## config.mk

```make
export PLATFORM = ihp-sg13g2
export DESIGN_NAME = cpu_mem_stage_flat
export DESIGN_NICKNAME = d
export VERILOG_FILES = /design/src/rtl/cpu_mem_stage_if.sv /design/src/rtl/cpu_mem_stage.sv /design/src/flat_wrapper.sv
export SDC_FILE = /design/constraint.sdc
export NUM_CORES = 2
export LEC_CHECK = 0
export BUFFER_PORTS_ARGS = -buffer_cell sg13g2_buf_2
export CAP_MARGIN = 5
export CORE_ASPECT_RATIO = 1.25
export CORE_UTILIZATION = 24
export DETAILED_ROUTE_END_ITERATION = 12
export GPL_ROUTABILITY_DRIVEN = 0
export PLACE_DENSITY = 0.34
export SLEW_MARGIN = 5
export SYNTH_ARGS = -nofsm -noshare
export SYNTH_HDL_FRONTEND = slang
export SYNTH_SLANG_ARGS = --single-unit
export TNS_END_PERCENT = 50
```

## constraint.sdc

```tcl
create_clock -name clk -period 22.6 [get_ports clk]
set_input_delay 2.26 -clock clk [delete_from_list [all_inputs] [get_ports clk]]
set_output_delay 2.26 -clock clk [all_outputs]
set_load 0.02 [all_outputs]
```

## src/rtl/cpu_mem_stage_if.sv

```systemverilog
// rtl/cpu_mem_stage_if.sv - execute-to-memory-stage bundle and MEM/WB outputs
interface cpu_mem_stage_if #(
    parameter int WIDTH = 32
);
    logic             in_valid;
    logic             stall;
    logic [WIDTH-1:0] out_alu;
    logic [WIDTH-1:0] rdata2;
    logic             is_write_mem;
    logic             is_read_mem;
    logic [1:0]       mem_size;
    logic             is_unsigned;
    logic [4:0]       rd_in;
    logic             is_write_reg_in;

    logic             out_valid;
    logic [WIDTH-1:0] out_wb;
    logic [WIDTH-1:0] out_memory;
    logic [4:0]       rd_out;
    logic             is_write_reg_out;
    logic             misaligned;

    modport master (
        output in_valid, stall, out_alu, rdata2, is_write_mem, is_read_mem,
               mem_size, is_unsigned, rd_in, is_write_reg_in,
        input  out_valid, out_wb, out_memory, rd_out, is_write_reg_out, misaligned
    );

    modport slave (
        input  in_valid, stall, out_alu, rdata2, is_write_mem, is_read_mem,
               mem_size, is_unsigned, rd_in, is_write_reg_in,
        output out_valid, out_wb, out_memory, rd_out, is_write_reg_out, misaligned
    );
endinterface

```

## src/rtl/cpu_mem_stage.sv

```systemverilog
// rtl/cpu_mem_stage.sv - CPU memory stage: byte-addressable data memory and MEM/WB register
module cpu_mem_stage #(
    parameter int WIDTH = 32,
    parameter int DEPTH = 32
) (
    input  logic           clk,
    input  logic           rst,
    cpu_mem_stage_if.slave bus
);
    localparam int IDX_W = $clog2(DEPTH);

    logic [DEPTH-1:0][31:0] mem;

    logic [IDX_W-1:0] idx;
    logic [1:0]       lane;
    logic             sz_byte;
    logic             sz_half;
    logic             addr_bad;
    logic             active;
    logic             mis;
    logic             is_load;
    logic             store_en;
    logic             load_en;
    logic [31:0]      rd_word;
    logic [7:0]       byte_sel;
    logic [15:0]      half_sel;
    logic [31:0]      load_ext;
    logic [31:0]      load_data;
    logic [3:0]       wr_be;
    logic [31:0]      wr_data;
    logic [WIDTH-1:0] wb_next;

    // Upper address bits are dropped, so accesses wrap modulo 4*DEPTH bytes.
    assign idx     = bus.out_alu[IDX_W+1:2];
    assign lane    = bus.out_alu[1:0];
    assign sz_byte = (bus.mem_size == 2'b00);
    assign sz_half = (bus.mem_size == 2'b01);

    assign addr_bad = (sz_half & lane[0]) | (~sz_byte & ~sz_half & (lane != 2'b00));
    assign active   = bus.in_valid & ~bus.stall;
    assign mis      = active & (bus.is_write_mem | bus.is_read_mem) & addr_bad;
    assign is_load  = active & bus.is_read_mem & ~bus.is_write_mem;
    assign store_en = active & bus.is_write_mem & ~addr_bad;
    assign load_en  = is_load & ~addr_bad;
    assign rd_word  = mem[idx];

    always_comb begin
        byte_sel = 8'h00;
        case (lane)
            2'd0:    byte_sel = rd_word[7:0];
            2'd1:    byte_sel = rd_word[15:8];
            2'd2:    byte_sel = rd_word[23:16];
            default: byte_sel = rd_word[31:24];
        endcase
        half_sel = lane[1] ? rd_word[31:16] : rd_word[15:0];

        if (sz_byte) begin
            load_ext = {{24{~bus.is_unsigned & byte_sel[7]}}, byte_sel};
        end else if (sz_half) begin
            load_ext = {{16{~bus.is_unsigned & half_sel[15]}}, half_sel};
        end else begin
            load_ext = rd_word;
        end
    end

    assign load_data = load_en ? load_ext : 32'h0;
    // Misaligned loads still select the load path, so they write back 0.
    assign wb_next   = is_load ? load_data : bus.out_alu;

    always_comb begin
        wr_be   = 4'b1111;
        wr_data = bus.rdata2;
        if (sz_byte) begin
            wr_be   = 4'b0001 << lane;
            wr_data = {4{bus.rdata2[7:0]}};
        end else if (sz_half) begin
            wr_be   = lane[1] ? 4'b1100 : 4'b0011;
            wr_data = {2{bus.rdata2[15:0]}};
        end
    end

    always_ff @(posedge clk or posedge rst) begin
        if (rst) begin
            mem <= '0;
        end else if (store_en) begin
            for (int b = 0; b < 4; b++) begin
                if (wr_be[b]) begin
                    mem[idx][8*b +: 8] <= wr_data[8*b +: 8];
                end
            end
        end
    end

    always_ff @(posedge clk or posedge rst) begin
        if (rst) begin
            bus.out_valid        <= 1'b0;
            bus.out_wb           <= '0;
            bus.out_memory       <= '0;
            bus.rd_out           <= 5'd0;
            bus.is_write_reg_out <= 1'b0;
            bus.misaligned       <= 1'b0;
        end else if (!bus.stall) begin
            bus.out_valid        <= bus.in_valid;
            bus.out_wb           <= bus.in_valid ? wb_next : '0;
            bus.out_memory       <= load_data;
            bus.rd_out           <= bus.rd_in;
            bus.is_write_reg_out <= bus.in_valid & bus.is_write_reg_in & ~mis;
            bus.misaligned       <= mis;
        end
    end
endmodule

```

## src/flat_wrapper.sv

```systemverilog
// flat-port wrapper written by rule: the top's interface ports become plain ports
module cpu_mem_stage_flat 
#(
    parameter int WIDTH = 32,
    parameter int DEPTH = 32
)
  (clk, rst, bus_in_valid, bus_stall, bus_out_alu, bus_rdata2, bus_is_write_mem, bus_is_read_mem, bus_mem_size, bus_is_unsigned, bus_rd_in, bus_is_write_reg_in, bus_out_valid, bus_out_wb, bus_out_memory, bus_rd_out, bus_is_write_reg_out, bus_misaligned);
  cpu_mem_stage_if #(.WIDTH(WIDTH)) bus_i ();
  input  logic clk;
  input  logic rst;
  input wire logic [$bits(bus_i.in_valid)-1:0] bus_in_valid;
  input wire logic [$bits(bus_i.stall)-1:0] bus_stall;
  input wire logic [$bits(bus_i.out_alu)-1:0] bus_out_alu;
  input wire logic [$bits(bus_i.rdata2)-1:0] bus_rdata2;
  input wire logic [$bits(bus_i.is_write_mem)-1:0] bus_is_write_mem;
  input wire logic [$bits(bus_i.is_read_mem)-1:0] bus_is_read_mem;
  input wire logic [$bits(bus_i.mem_size)-1:0] bus_mem_size;
  input wire logic [$bits(bus_i.is_unsigned)-1:0] bus_is_unsigned;
  input wire logic [$bits(bus_i.rd_in)-1:0] bus_rd_in;
  input wire logic [$bits(bus_i.is_write_reg_in)-1:0] bus_is_write_reg_in;
  output wire logic [$bits(bus_i.out_valid)-1:0] bus_out_valid;
  output wire logic [$bits(bus_i.out_wb)-1:0] bus_out_wb;
  output wire logic [$bits(bus_i.out_memory)-1:0] bus_out_memory;
  output wire logic [$bits(bus_i.rd_out)-1:0] bus_rd_out;
  output wire logic [$bits(bus_i.is_write_reg_out)-1:0] bus_is_write_reg_out;
  output wire logic [$bits(bus_i.misaligned)-1:0] bus_misaligned;
  assign bus_i.in_valid = bus_in_valid;
  assign bus_i.stall = bus_stall;
  assign bus_i.out_alu = bus_out_alu;
  assign bus_i.rdata2 = bus_rdata2;
  assign bus_i.is_write_mem = bus_is_write_mem;
  assign bus_i.is_read_mem = bus_is_read_mem;
  assign bus_i.mem_size = bus_mem_size;
  assign bus_i.is_unsigned = bus_is_unsigned;
  assign bus_i.rd_in = bus_rd_in;
  assign bus_i.is_write_reg_in = bus_is_write_reg_in;
  assign bus_out_valid = bus_i.out_valid;
  assign bus_out_wb = bus_i.out_wb;
  assign bus_out_memory = bus_i.out_memory;
  assign bus_rd_out = bus_i.rd_out;
  assign bus_is_write_reg_out = bus_i.is_write_reg_out;
  assign bus_misaligned = bus_i.misaligned;
  cpu_mem_stage #(.WIDTH(WIDTH), .DEPTH(DEPTH)) u_core (.clk(clk), .rst(rst), .bus(bus_i));
endmodule
```

## ihp-sg13g2_excerpts/config.mk

```make
# Some lines of ihp-sg13g2/config.mk
# The design's config.mk overrides what is set with ?=.
export DONT_USE_CELLS += \
sg13g2_lgcp_1 \
sg13g2_sighold \
sg13g2_slgcp_1 \
sg13g2_dfrbp_2
export CORE_MARGIN ?= 17.5
export PLACE_DENSITY ?= 0.65
export MIN_ROUTING_LAYER    ?= Metal2
export MAX_ROUTING_LAYER    ?= Metal5
```

## ihp-sg13g2_excerpts/tech.lef

```lef
# Some lines of ihp-sg13g2/lef/sg13g2_tech.lef
LAYER Metal1
  TYPE ROUTING ;
  DIRECTION HORIZONTAL ;
  PITCH 0.42 ;
  WIDTH 0.16 ;
END Metal1
LAYER Metal2
  TYPE ROUTING ;
  DIRECTION VERTICAL ;
  PITCH 0.48 ;
  WIDTH 0.20 ;
END Metal2
LAYER Metal3
  TYPE ROUTING ;
  DIRECTION HORIZONTAL ;
  PITCH 0.42 ;
  WIDTH 0.20 ;
END Metal3
LAYER Metal4
  TYPE ROUTING ;
  DIRECTION VERTICAL ;
  PITCH 0.48 ;
  WIDTH 0.20 ;
END Metal4
LAYER Metal5
  TYPE ROUTING ;
  DIRECTION HORIZONTAL ;
  PITCH 0.42 ;
  WIDTH 0.20 ;
END Metal5
# Some lines of ihp-sg13g2/lef/sg13g2_stdcell.lef
SITE CoreSite
  CLASS CORE ;
  SIZE 0.48 BY 3.78 ;
END CoreSite
```

## ihp-sg13g2_excerpts/setRC.tcl

```tcl
# Some lines of ihp-sg13g2/setRC.tcl
# Resistance in kohm and capacitance in pF, per um of wire. Final timing uses extracted values instead.
set_layer_rc -layer Metal2 -resistance 2.53519E-03 -capacitance 1.69121E-04
set_layer_rc -layer Metal3 -resistance 1.54329E-03 -capacitance 1.82832E-04
set_layer_rc -layer Metal4 -resistance 6.31424E-04 -capacitance 1.66454E-04
set_layer_rc -layer Metal5 -resistance 6.84051E-04 -capacitance 8.57431E-05
set_wire_rc -signal -resistance 2.07259E-03 -capacitance 1.73072E-04
set_wire_rc -clock -resistance 2.48603E-03 -capacitance 1.44812E-04
```

## ihp-sg13g2_excerpts/cells.lib

```liberty
/* Parts of the Liberty data used for synthesis and timing (excerpt, values as in the source).
   Cells: for some kinds of gate, the type with the most total area after synthesis. It also covers
   part of the worst setup path after layout. Delay tables are given for some arcs of that path.
   Further tables are examples, with their first few index points only. Other cells, attributes and
   tables are omitted. */
/* ihp-sg13g2/lib/sg13g2_stdcell_typ_1p20V_25C.lib */
library (sg13g2_stdcell_typ_1p20V_25C) {
  delay_model : table_lookup;
  capacitive_load_unit (1,pf);
  leakage_power_unit : "1pW";
  time_unit : "1ns";
  voltage_unit : "1V";
  nom_temperature : 25;
  nom_voltage : 1.2;
  operating_conditions (sg13g2_stdcell_typ_1p20V_25C) {
    process : 1;
    temperature : 25;
    voltage : 1.2;
  }
  lu_table_template (TIMING_DELAY_7x7ds1) {
    variable_1 : input_net_transition;
    variable_2 : total_output_net_capacitance;
  }
  power_lut_template (passive_POWER_7x1ds1) {
    variable_1 : input_transition_time;
  }
  cell (sg13g2_a21oi_1) {
    area : 9.072;
    cell_leakage_power : 114.477;
    pin (Y) {
      direction : "output";
      function : "!((A1*A2)+B1)";
    }
    pin (A1) {
      direction : "input";
      capacitance : 0.00301392;
    }
    pin (A2) {
      direction : "input";
      capacitance : 0.00304949;
    }
    pin (B1) {
      direction : "input";
      capacitance : 0.00287829;
    }
  }
  cell (sg13g2_buf_2) {
    area : 9.072;
    pin (X) {
      direction : "output";
      function : "A";
      timing () {
        related_pin : "A";
        timing_sense : positive_unate;
        timing_type : combinational;
        cell_rise (TIMING_DELAY_7x7ds1) {
          index_1 ("0.0186, 0.0966, 0.174, 0.3294, 0.6408, 1.263, 2.5074");
          index_2 ("0.001, 0.0468, 0.078, 0.1296, 0.216, 0.36, 0.6");
          values ( \
            "0.0560683, 0.126202, 0.169967, 0.241918, 0.362315, 0.562233, 0.895548", \
            "0.0935084, 0.164723, 0.20844, 0.280341, 0.400506, 0.601202, 0.934418", \
            "0.117733, 0.190429, 0.234213, 0.306203, 0.42641, 0.626761, 0.960431", \
            "0.152792, 0.229717, 0.272788, 0.344359, 0.46425, 0.664215, 0.997503", \
            "0.200937, 0.287749, 0.330368, 0.401223, 0.520785, 0.719891, 1.05289", \
            "0.26609, 0.368462, 0.411913, 0.48229, 0.601108, 0.800279, 1.13212", \
            "0.354724, 0.48041, 0.528316, 0.600564, 0.719995, 0.917843, 1.24889" \
          );
        }
      }
    }
    pin (A) {
      direction : "input";
      capacitance : 0.00261926;
    }
  }
  cell (sg13g2_dfrbpq_1) {
    area : 48.9888;
    cell_leakage_power : 510.516;
    pin (Q) {
      direction : "output";
      function : "IQ";
    }
    pin (CLK) {
      direction : "input";
      capacitance : 0.00276968;
      internal_power () {
        rise_power (passive_POWER_7x1ds1) {
          index_1 ("0.0186, 0.0966, 0.174");
          values ( \
            "0.0110468, 0.0106605, 0.0106869" \
          );
        }
      }
    }
    pin (D) {
      direction : "input";
      capacitance : 0.00141962;
    }
    pin (RESET_B) {
      direction : "input";
      capacitance : 0.00508666;
    }
    ff (IQ,IQN) {
      clear : "RESET_B'";
      clocked_on : "CLK";
      next_state : "D";
    }
  }
  cell (sg13g2_mux2_1) {
    area : 18.144;
    cell_leakage_power : 246.339;
    pin (X) {
      direction : "output";
      function : "(!S*A0)+(S*A1)";
    }
    pin (A0) {
      direction : "input";
      capacitance : 0.00278055;
    }
    pin (A1) {
      direction : "input";
      capacitance : 0.00288461;
    }
    pin (S) {
      direction : "input";
      capacitance : 0.00505031;
    }
  }
  cell (sg13g2_mux4_1) {
    area : 38.1024;
    pin (X) {
      direction : "output";
      function : "(A0*(!S0*!S1))+(A1*(S0*!S1))+(A2*(!S0*S1))+(A3*(S0*S1))";
      timing () {
        related_pin : "A1";
        timing_sense : positive_unate;
        timing_type : combinational;
        cell_rise (TIMING_DELAY_7x7ds1) {
          index_1 ("0.0186, 0.0966, 0.174, 0.3294, 0.6408, 1.263, 2.5074");
          index_2 ("0.001, 0.0234, 0.039, 0.0648, 0.108, 0.18, 0.3");
          values ( \
            "0.133116, 0.212433, 0.257277, 0.32967, 0.449746, 0.649602, 0.982559", \
            "0.16857, 0.248164, 0.293081, 0.36538, 0.485607, 0.685501, 1.01895", \
            "0.196474, 0.276974, 0.322002, 0.394456, 0.514723, 0.714704, 1.04956", \
            "0.240607, 0.323754, 0.368851, 0.441431, 0.561912, 0.761813, 1.09454", \
            "0.307611, 0.395377, 0.441436, 0.514182, 0.634777, 0.834591, 1.16747", \
            "0.402266, 0.501343, 0.549558, 0.622322, 0.742874, 0.942752, 1.27579", \
            "0.528671, 0.648035, 0.699841, 0.775647, 0.897158, 1.09705, 1.4301" \
          );
        }
      }
    }
    pin (A0) {
      direction : "input";
      capacitance : 0.0027824;
    }
    pin (A1) {
      direction : "input";
      capacitance : 0.00275974;
    }
    pin (A2) {
      direction : "input";
      capacitance : 0.00278105;
    }
    pin (A3) {
      direction : "input";
      capacitance : 0.00284281;
    }
    pin (S0) {
      direction : "input";
      capacitance : 0.00824878;
    }
    pin (S1) {
      direction : "input";
      capacitance : 0.00501805;
    }
  }
  cell (sg13g2_nand3_1) {
    area : 9.072;
    cell_leakage_power : 87.1848;
    pin (Y) {
      direction : "output";
      function : "!(A*B*C)";
    }
    pin (A) {
      direction : "input";
      capacitance : 0.00287977;
    }
    pin (B) {
      direction : "input";
      capacitance : 0.00300949;
    }
    pin (C) {
      direction : "input";
      capacitance : 0.00297917;
    }
  }
  cell (sg13g2_nor2_1) {
    area : 7.2576;
    cell_leakage_power : 82.9235;
    pin (Y) {
      direction : "output";
      function : "!(A+B)";
    }
    pin (A) {
      direction : "input";
      capacitance : 0.00304068;
    }
    pin (B) {
      direction : "input";
      capacitance : 0.00291906;
    }
  }
  cell (sg13g2_nor4_2) {
    area : 21.7728;
    pin (Y) {
      direction : "output";
      function : "!(A+B+C+D)";
      timing () {
        related_pin : "A";
        timing_sense : negative_unate;
        timing_type : combinational;
        cell_rise (TIMING_DELAY_7x7ds1) {
          index_1 ("0.0186, 0.0966, 0.174, 0.3294, 0.6408, 1.263, 2.5074");
          index_2 ("0.001, 0.0468, 0.078, 0.1296, 0.216, 0.36, 0.6");
          values ( \
            "0.111204, 0.386114, 0.570494, 0.875226, 1.38517, 2.23498, 3.65122", \
            "0.13666, 0.41212, 0.597162, 0.9026, 1.41326, 2.26325, 3.67965", \
            "0.153314, 0.431654, 0.616906, 0.92241, 1.43355, 2.28362, 3.69974", \
            "0.175937, 0.465974, 0.651832, 0.95763, 1.47227, 2.31937, 3.73643", \
            "0.202236, 0.523651, 0.715443, 1.02435, 1.53574, 2.3867, 3.80406", \
            "0.226634, 0.61119, 0.819002, 1.14323, 1.66535, 2.51877, 3.93516", \
            "0.251214, 0.738489, 0.981652, 1.3404, 1.89618, 2.77534, 4.20275" \
          );
        }
      }
    }
    pin (A) {
      direction : "input";
      capacitance : 0.00575888;
    }
    pin (B) {
      direction : "input";
      capacitance : 0.00571716;
    }
    pin (C) {
      direction : "input";
      capacitance : 0.00567206;
    }
    pin (D) {
      direction : "input";
      capacitance : 0.00553397;
    }
  }
}
```

Word level (Yosys, flattened, before mapping)
Cells that the tools add are included.

word-level totals
  register bits after elaboration = 1096
  word-level logic and storage cells = 105

cells by class
  $lt $le $gt $ge = 2
  equal/unequal tests = 3
  shift operators = 1
  mux-type cells = 33
  bitwise operators = 24
  reductions and logical operators = 4

operators with widths
  kind                                                               count
  two-way mux 1024 bit                                               7
  bitwise mux 1024 bit                                               4
  demux 32 bit (select 5 bit)                                        4
  two-way mux 32 bit                                                 9
  binary-select mux 32 bit (select 5 bit)                            1
  two-way mux 16 bit                                                 2
  two-way mux 24 bit                                                 1
  one-hot mux 8 bit (3 select lines)                                 1
  AND 1 bit                                                          15
  two-way mux 4 bit                                                  3
  two-way mux 8 bit                                                  1
  NOT 1 bit                                                          7
  < comparator 5 x 6 -> 1 bit, second input constant                 1
  greater-or-equal comparator 5 x 1 -> 1 bit, second input constant  1
  equality test 2 x 1 -> 1 bit, second input constant                2
  zero test 2 bit                                                    2
  left shift 1 x 2 -> 4 bit, first input constant                    1
  equality test 2 bit, second input constant                         1
  bitwise OR 1 bit                                                   2
  nonzero test 2 bit                                                 1
  logical AND 1 bit                                                  1

Logic depth before layout (Yosys ltp)
  word-level depth = 16
  mapped depth = 15

Worst setup path after synthesis
Ideal clock, no wire load.

  path kind = input-to-reg
  start = input port bus_out_alu[2]
  end = register u_core.bus.out_memory[0] (netlist name)
  library setup time = 0.119 ns
  data arrival time = 3.580 ns
  data required time = 22.481 ns
  slack = 18.901 ns
  cell stages on the path = 14
  buffers on the path = 8
  cells stage by stage = buf_8 -> buf_16 -> buf_16 -> buf_16 -> buf_16 -> buf_16 -> buf_16 -> buf_4 -> mux2_1 -> a221oi_1 -> nand4_1 -> nand2b_1 -> nand3_1 -> a21o_1

on the way
  cells in the longest elaborated chain, start to end = 6
  elaborated cells on any way between the ends = 7

RTL lines
  element                                       line                 source
  start: declaration                            flat_wrapper.sv:13   input wire logic [$bits(bus_i.out_alu)-1:0] bus_out_alu;
  binary-select mux 32 bit (select 5 bit) (*)   cpu_mem_stage.sv:45  assign rd_word = mem[idx];
  two-way mux 32 bit (implied by the code) (*)  cpu_mem_stage.sv:45
  two-way mux 16 bit                            cpu_mem_stage.sv:55  half_sel = lane[1] ? rd_word[31:16] : rd_word[15:0];
  two-way mux 32 bit                            cpu_mem_stage.sv:59  end else if (sz_half) begin
  two-way mux 32 bit (*)                        cpu_mem_stage.sv:57  if (sz_byte) begin
  two-way mux 32 bit (*)                        cpu_mem_stage.sv:66  assign load_data = load_en ? load_ext : 32'h0;

Mark *: on every way between the ends. The rest lies on a longest branch, timed or not. The select of a mux whose other input is x is not followed.
A chain may end at the register's enable or synchronous reset.

Worst setup path after layout
  start = input port bus_out_alu[2]
  end = register u_core.bus.out_memory[17] (netlist name)

on the way
  cells in the longest elaborated chain, start to end = 7
  elaborated cells on any way between the ends = 9

RTL lines
  element                                       line                 source
  binary-select mux 32 bit (select 5 bit) (*)   cpu_mem_stage.sv:45
  two-way mux 32 bit (implied by the code) (*)  cpu_mem_stage.sv:45
  two-way mux 16 bit                            cpu_mem_stage.sv:55
  AND 1 bit                                     cpu_mem_stage.sv:60  load_ext = {{16{~bus.is_unsigned & half_sel[15]}}, half_sel};
  two-way mux 32 bit                            cpu_mem_stage.sv:59
  two-way mux 32 bit (*)                        cpu_mem_stage.sv:57
  two-way mux 32 bit (*)                        cpu_mem_stage.sv:66

Marks and branches as above.

Cells and area after synthesis, for the excerpt's cell types
cells by type
  cell              count  area (sq um)
  dfrbpq_1          1096   53691.7
  mux2_1            971    17617.8
  nand3_1           391    3547.2
  a21oi_1           369    3347.6
  nor2_1            416    3019.2
  buf_2             194    1760.0
  mux4_1            25     952.6
  nor4_2            28     609.6
  other types (27)  1369   14134.1
  total             4859   98679.7

Worst setup path after layout, arc by arc
Extracted parasitics: loads include the wires, and delays are computed at the effective capacitance, not at the whole load.

launch
  path kind = input-to-reg
  input arrival = 2.2600 ns

arc by arc
  cell     timing arc  edge in and out  input wire delay (ns)  input transition (ns)  output load (pF)  arc delay (ns)  output arrival (ns)
  buf_2    A to X      rise to rise     0.0006                 0.0012                 0.0527            0.1253          2.3859
  buf_1    A to X      rise to rise     0.0007                 0.1139                 0.0674            0.2760          2.6626
  buf_1    A to X      rise to rise     0.0015                 0.2781                 0.0886            0.3721          3.0362
  buf_1    A to X      rise to rise     0.0030                 0.3638                 0.0618            0.3126          3.3517
  buf_1    A to X      rise to rise     0.0016                 0.2565                 0.0581            0.2838          3.6371
  buf_1    A to X      rise to rise     0.0012                 0.2412                 0.0570            0.2775          3.9158
  buf_1    A to X      rise to rise     0.0004                 0.2366                 0.0710            0.3146          4.2308
  buf_1    A to X      rise to rise     0.0033                 0.2927                 0.0656            0.3118          4.5459
  mux2_1   S to X      rise to fall     0.0007                 0.2715                 0.0042            0.2218          4.7683
  nand3_1  C to Y      fall to rise     0.0000                 0.0388                 0.0047            0.0506          4.8189
  nand4_1  C to Y      rise to fall     0.0000                 0.0656                 0.0089            0.1584          4.9774
  nor4_2   A to Y      fall to rise     0.0001                 0.1340                 0.0342            0.3443          5.3218
  mux4_1   A1 to X     rise to rise     0.0019                 0.3364                 0.0066            0.2628          5.5865
  nor4_2   D to Y      rise to fall     0.0001                 0.0594                 0.0078            0.0456          5.6322
  buf_1    A to X      fall to fall     0.0001                 0.0619                 0.0438            0.1720          5.8042
  buf_1    A to X      fall to fall     0.0011                 0.1405                 0.0632            0.2422          6.0476
  nor2_2   A to Y      fall to rise     0.0019                 0.1999                 0.0101            0.1136          6.1630
  a21oi_1  A2 to Y     rise to fall     0.0001                 0.0829                 0.0024            0.0737          6.2368

at the end point
  data arrival time = 6.2368 ns
  data required time = 22.9216 ns
  slack = 16.6848 ns

==> results.json <==
{
  "synthesis.area_sq_mm": 0.0987,
  "r2r_end": "u_core.bus.out_memory[17]",
  "path_clk_slew_ns": 0.02,
  "area_growth_pct": 8.61,
  "power_density_mw_per_mm2": 46.0,
  "cpPeakStageDelay_ns": 0.37,
  "drt-pass1-iter-count": 5,
  "r2r_start": "u_core.mem[679]",
  "drv_slew": 0,
  "fin_util_pct": 26.2,
  "h-tree-depth": 5,
  "fp.dieW_microns": 609,
  "grt_antenna_before_repair": 16,
  "worst_setup_path_start_kind": "input port",
  "rsz0062_at_grt": "no",
  "std_cell_rows": 189,
  "cts.sink_count": 1096,
  "drt_iter0_drc": 2058,
  "critPathSlowestCell": "buf_1",
  "crit_top_cell": "buf_1",
  "path_max_fanout": 8,
  "ios": 151,
  "tightest_slew_ns": 0.999,
  "critPathKind": "input port to flop",
  "grt_max_degree": 17,
  "core_sq_mm": 0.409,
  "clock_tree.buffer_depth": 4,
  "drt-metal2-wl_microns": 156000,
  "seq_area_sq_mm": 0.0537,
  "yosysSeqAreaShare_pct": 54.4,
  "routed_wirelength_microns": 295000,
  "fill_cells": 27400,
  "min_period_over_period_pct": 26.2,
  "grt_pass1_vias": 41500,
  "crit_path_end_kind": "flop",
  "syn_inst": 4859,
  "hold_ws_ns": 0.279,
  "multi_input_area_sq_mm": 0.0380,
  "holdPathStages": 2,
  "max_slew_margin_pct": 60.2,
  "max_freq_mhz": 169,
  "drv_fanout": 2,
  "finalHoldViolations": 0,
  "drt-vias-per-instance": 7.21,
  "taps": 0,
  "required_ns": 22.92,
  "status": "complete, but fails checks",
  "wire_per_inst_microns": 54.9,
  "cts_tree": "done",
  "critPathCapture": "u_core.bus.out_memory[17]",
  "skew_ns": 0.0216,
  "grt-ovfl-total": 0,
  "numCtsBuffers": 186,
  "crit_family": "buffers and inverters",
  "wl_metal4_microns": 5860,
  "fin_nets": 5439,
  "dr_wl_metal3_microns": 133000,
  "die-area_sq_mm": 0.458,
  "vias": 38700,
  "startpoint": "bus_out_alu[2]",
  "cts-root-buf": "buf_16",
  "hold_buffers": 0,
  "ys.warnings.count": 1,
  "die_y_microns": 752,
  "cts_setup_buffers": 0,
  "layout-drive-gt1-share_pct": 7.55,
  "hp-class": "flop to flop",
  "cp.depth": 18,
  "clk_latency_ns": 0.45,
  "leakagePower_nw": 19500,
  "violations": "max-fanout violations",
  "syn_area_per_cell_sq_um": 20.3,
  "cp_num_buf_inv": 10,
  "setup_violations": 0,
  "postRouteAntennaNets": 0,
  "cts_resized": 0,
  "syn_nets": 4938,
  "hpwl_microns": 231000,
  "grt_pass1_wl_microns": 403000,
  "post-route-min-period_ns": 5.92,
  "critPathArrivalTime_ns": 6.24,
  "initial_utilization_pct": 24.1,
  "crit_chain": "buf_2 > buf_1 > buf_1 > buf_1 > buf_1 > buf_1 > buf_1 > buf_1 > mux2_1 > nand3_1 > nand4_1 > nor4_2 > mux4_1 > nor4_2 > buf_1 > buf_1 > nor2_2 > a21oi_1",
  "reg2reg_slack_ns": 20.16,
  "rr_worst_depth": 10,
  "final.setup.tns_ns": 0,
  "irDropWorstVdd_mv": 1.26,
  "synth.distinct_cells": 35,
  "grt_use_total_pct": 8.15,
  "cap_violations": 0,
  "ys_seq_elements": 1096,
  "numPortBuffers": 150,
  "drcViolationCount": 0
}
-- synth_stat cells, drive strengths merged --
| master | count | share of area (%) |
|---|---|---|
| nor2b | 38 | 0.36 |
| o21ai | 256 | 2.4 |
| or2 | 40 | 0.37 |
| or3 | 2 | 0.026 |
| nand3 | 391 | 3.6 |
| a22oi | 49 | 0.54 |
| nor2 | 435 | 3.3 |
| nand2b | 25 | 0.24 |
| xor2 | 1 | 0.015 |
| a21o | 19 | 0.24 |
| dfrbpq | 1096 | 54 |
| and2 | 41 | 0.38 |
| nor4 | 31 | 0.65 |
| inv | 8 | 0.044 |
| nand3b | 1 | 0.013 |
| a21oi | 377 | 3.5 |
| and4 | 2 | 0.029 |
| mux2 | 971 | 18 |
| mux4 | 25 | 0.97 |
| nand2 | 362 | 2.7 |
| xnor2 | 1 | 0.015 |
| nor3 | 13 | 0.12 |
| buf | 562 | 7.1 |
| nand4 | 110 | 1.2 |
| a221oi | 3 | 0.044 |
-- flip-flops by register name, indices dropped and copies added, names as in the netlist --
name and flops:
u_core.bus.out_wb 32, u_core.bus.misaligned 1, u_core.bus.is_write_reg_out 1, u_core.mem 1024
u_core.bus.out_valid 1, u_core.bus.out_memory 32, u_core.bus.rd_out 5
-- cells in the final DEF, fill, tap and decap left out, drive strengths merged --
cell and n:
dfrbpq 1096, buf 1070, mux2 971, nor2 435, nand3 391, a21oi 377
nand2 362, o21ai 256, nand4 110, a22oi 49, and2 41, or2 40
nor2b 38, nor4 31, mux4 25, nand2b 25, a21o 19, nor3 13
inv 8, antennanp 3, a221oi 3, or3 2, and4 2, xnor2 1
xor2 1, nand3b 1
-- final cells by class --
type	instances	area share [%]
antenna	3	0.0152
timing repair buffer	875	6.18
multi-input combinational	3193	35.4
inverter	8	0.0406
sequential	1096	50.1
clock buffer	195	8.25
-- how the worst min path moves through the flow --
stage,from,to,slack [ns]
after global routing,u_core.mem[148],u_core.mem[148],0.29
after floorplan,u_core.mem[176],u_core.mem[176],0.26
after detailed placement,u_core.mem[916],u_core.mem[916],0.28
after CTS,u_core.mem[916],u_core.mem[916],0.28
final,u_core.mem[658],u_core.mem[658],0.28
after global placement,u_core.mem[375],u_core.mem[375],0.27
-- logic make-up (layout without fill, tap and decap cells) --
kind of cell	Yosys count	after routing	synth area share [%]
buf+inv	570	1078	7.13
simple gates	1491	1491	12.9
mux	996	996	18.8
compound gates	704	704	6.69
flops	1096	1096	54.4
xor+xnor	2	2	0.0294
other cells	0	3	0
-- tightest hold or removal path: stages (launching register included) --
cell,delay (ns)
dfrbpq_1,0.17
nand2_1,0.03
o21ai_1,0.04
-- power by group --
part | switching (W) | internal [W]
clock | 0.000665 | 0.00126
sequential | 0.0000230 | 0.00271
combinational | 0.000166 | 0.0000849
-- stage by stage --
step / setup slack [ns] / std cells / instance area, sq um / total power, W
after floorplan: 1.79 / 4859 / 98700 / 0.00307
after CTS: 16.74 / 5367 / 107000 / 0.00493
after global placement: 16.25 / 5172 / 98300 / 0.00302
final: 16.68 / 5370 / 107000 / 0.00493
after global routing: 16.49 / 5367 / 107000 / 0.00503
after detailed placement: 16.09 / 5172 / 98300 / 0.00301
-- per-layer routing --
metal   global-route usage [%]  vias to the layer above  share of wire, %
Metal4                   0.149                        6               2.0
Metal2                    19.7                    19400                53
Metal3                    13.3                      516                45
Metal1                       -                    18900                 -
Metal5                       0                        -            0.0075
Note: power is estimated with default switching activity, not from simulation.
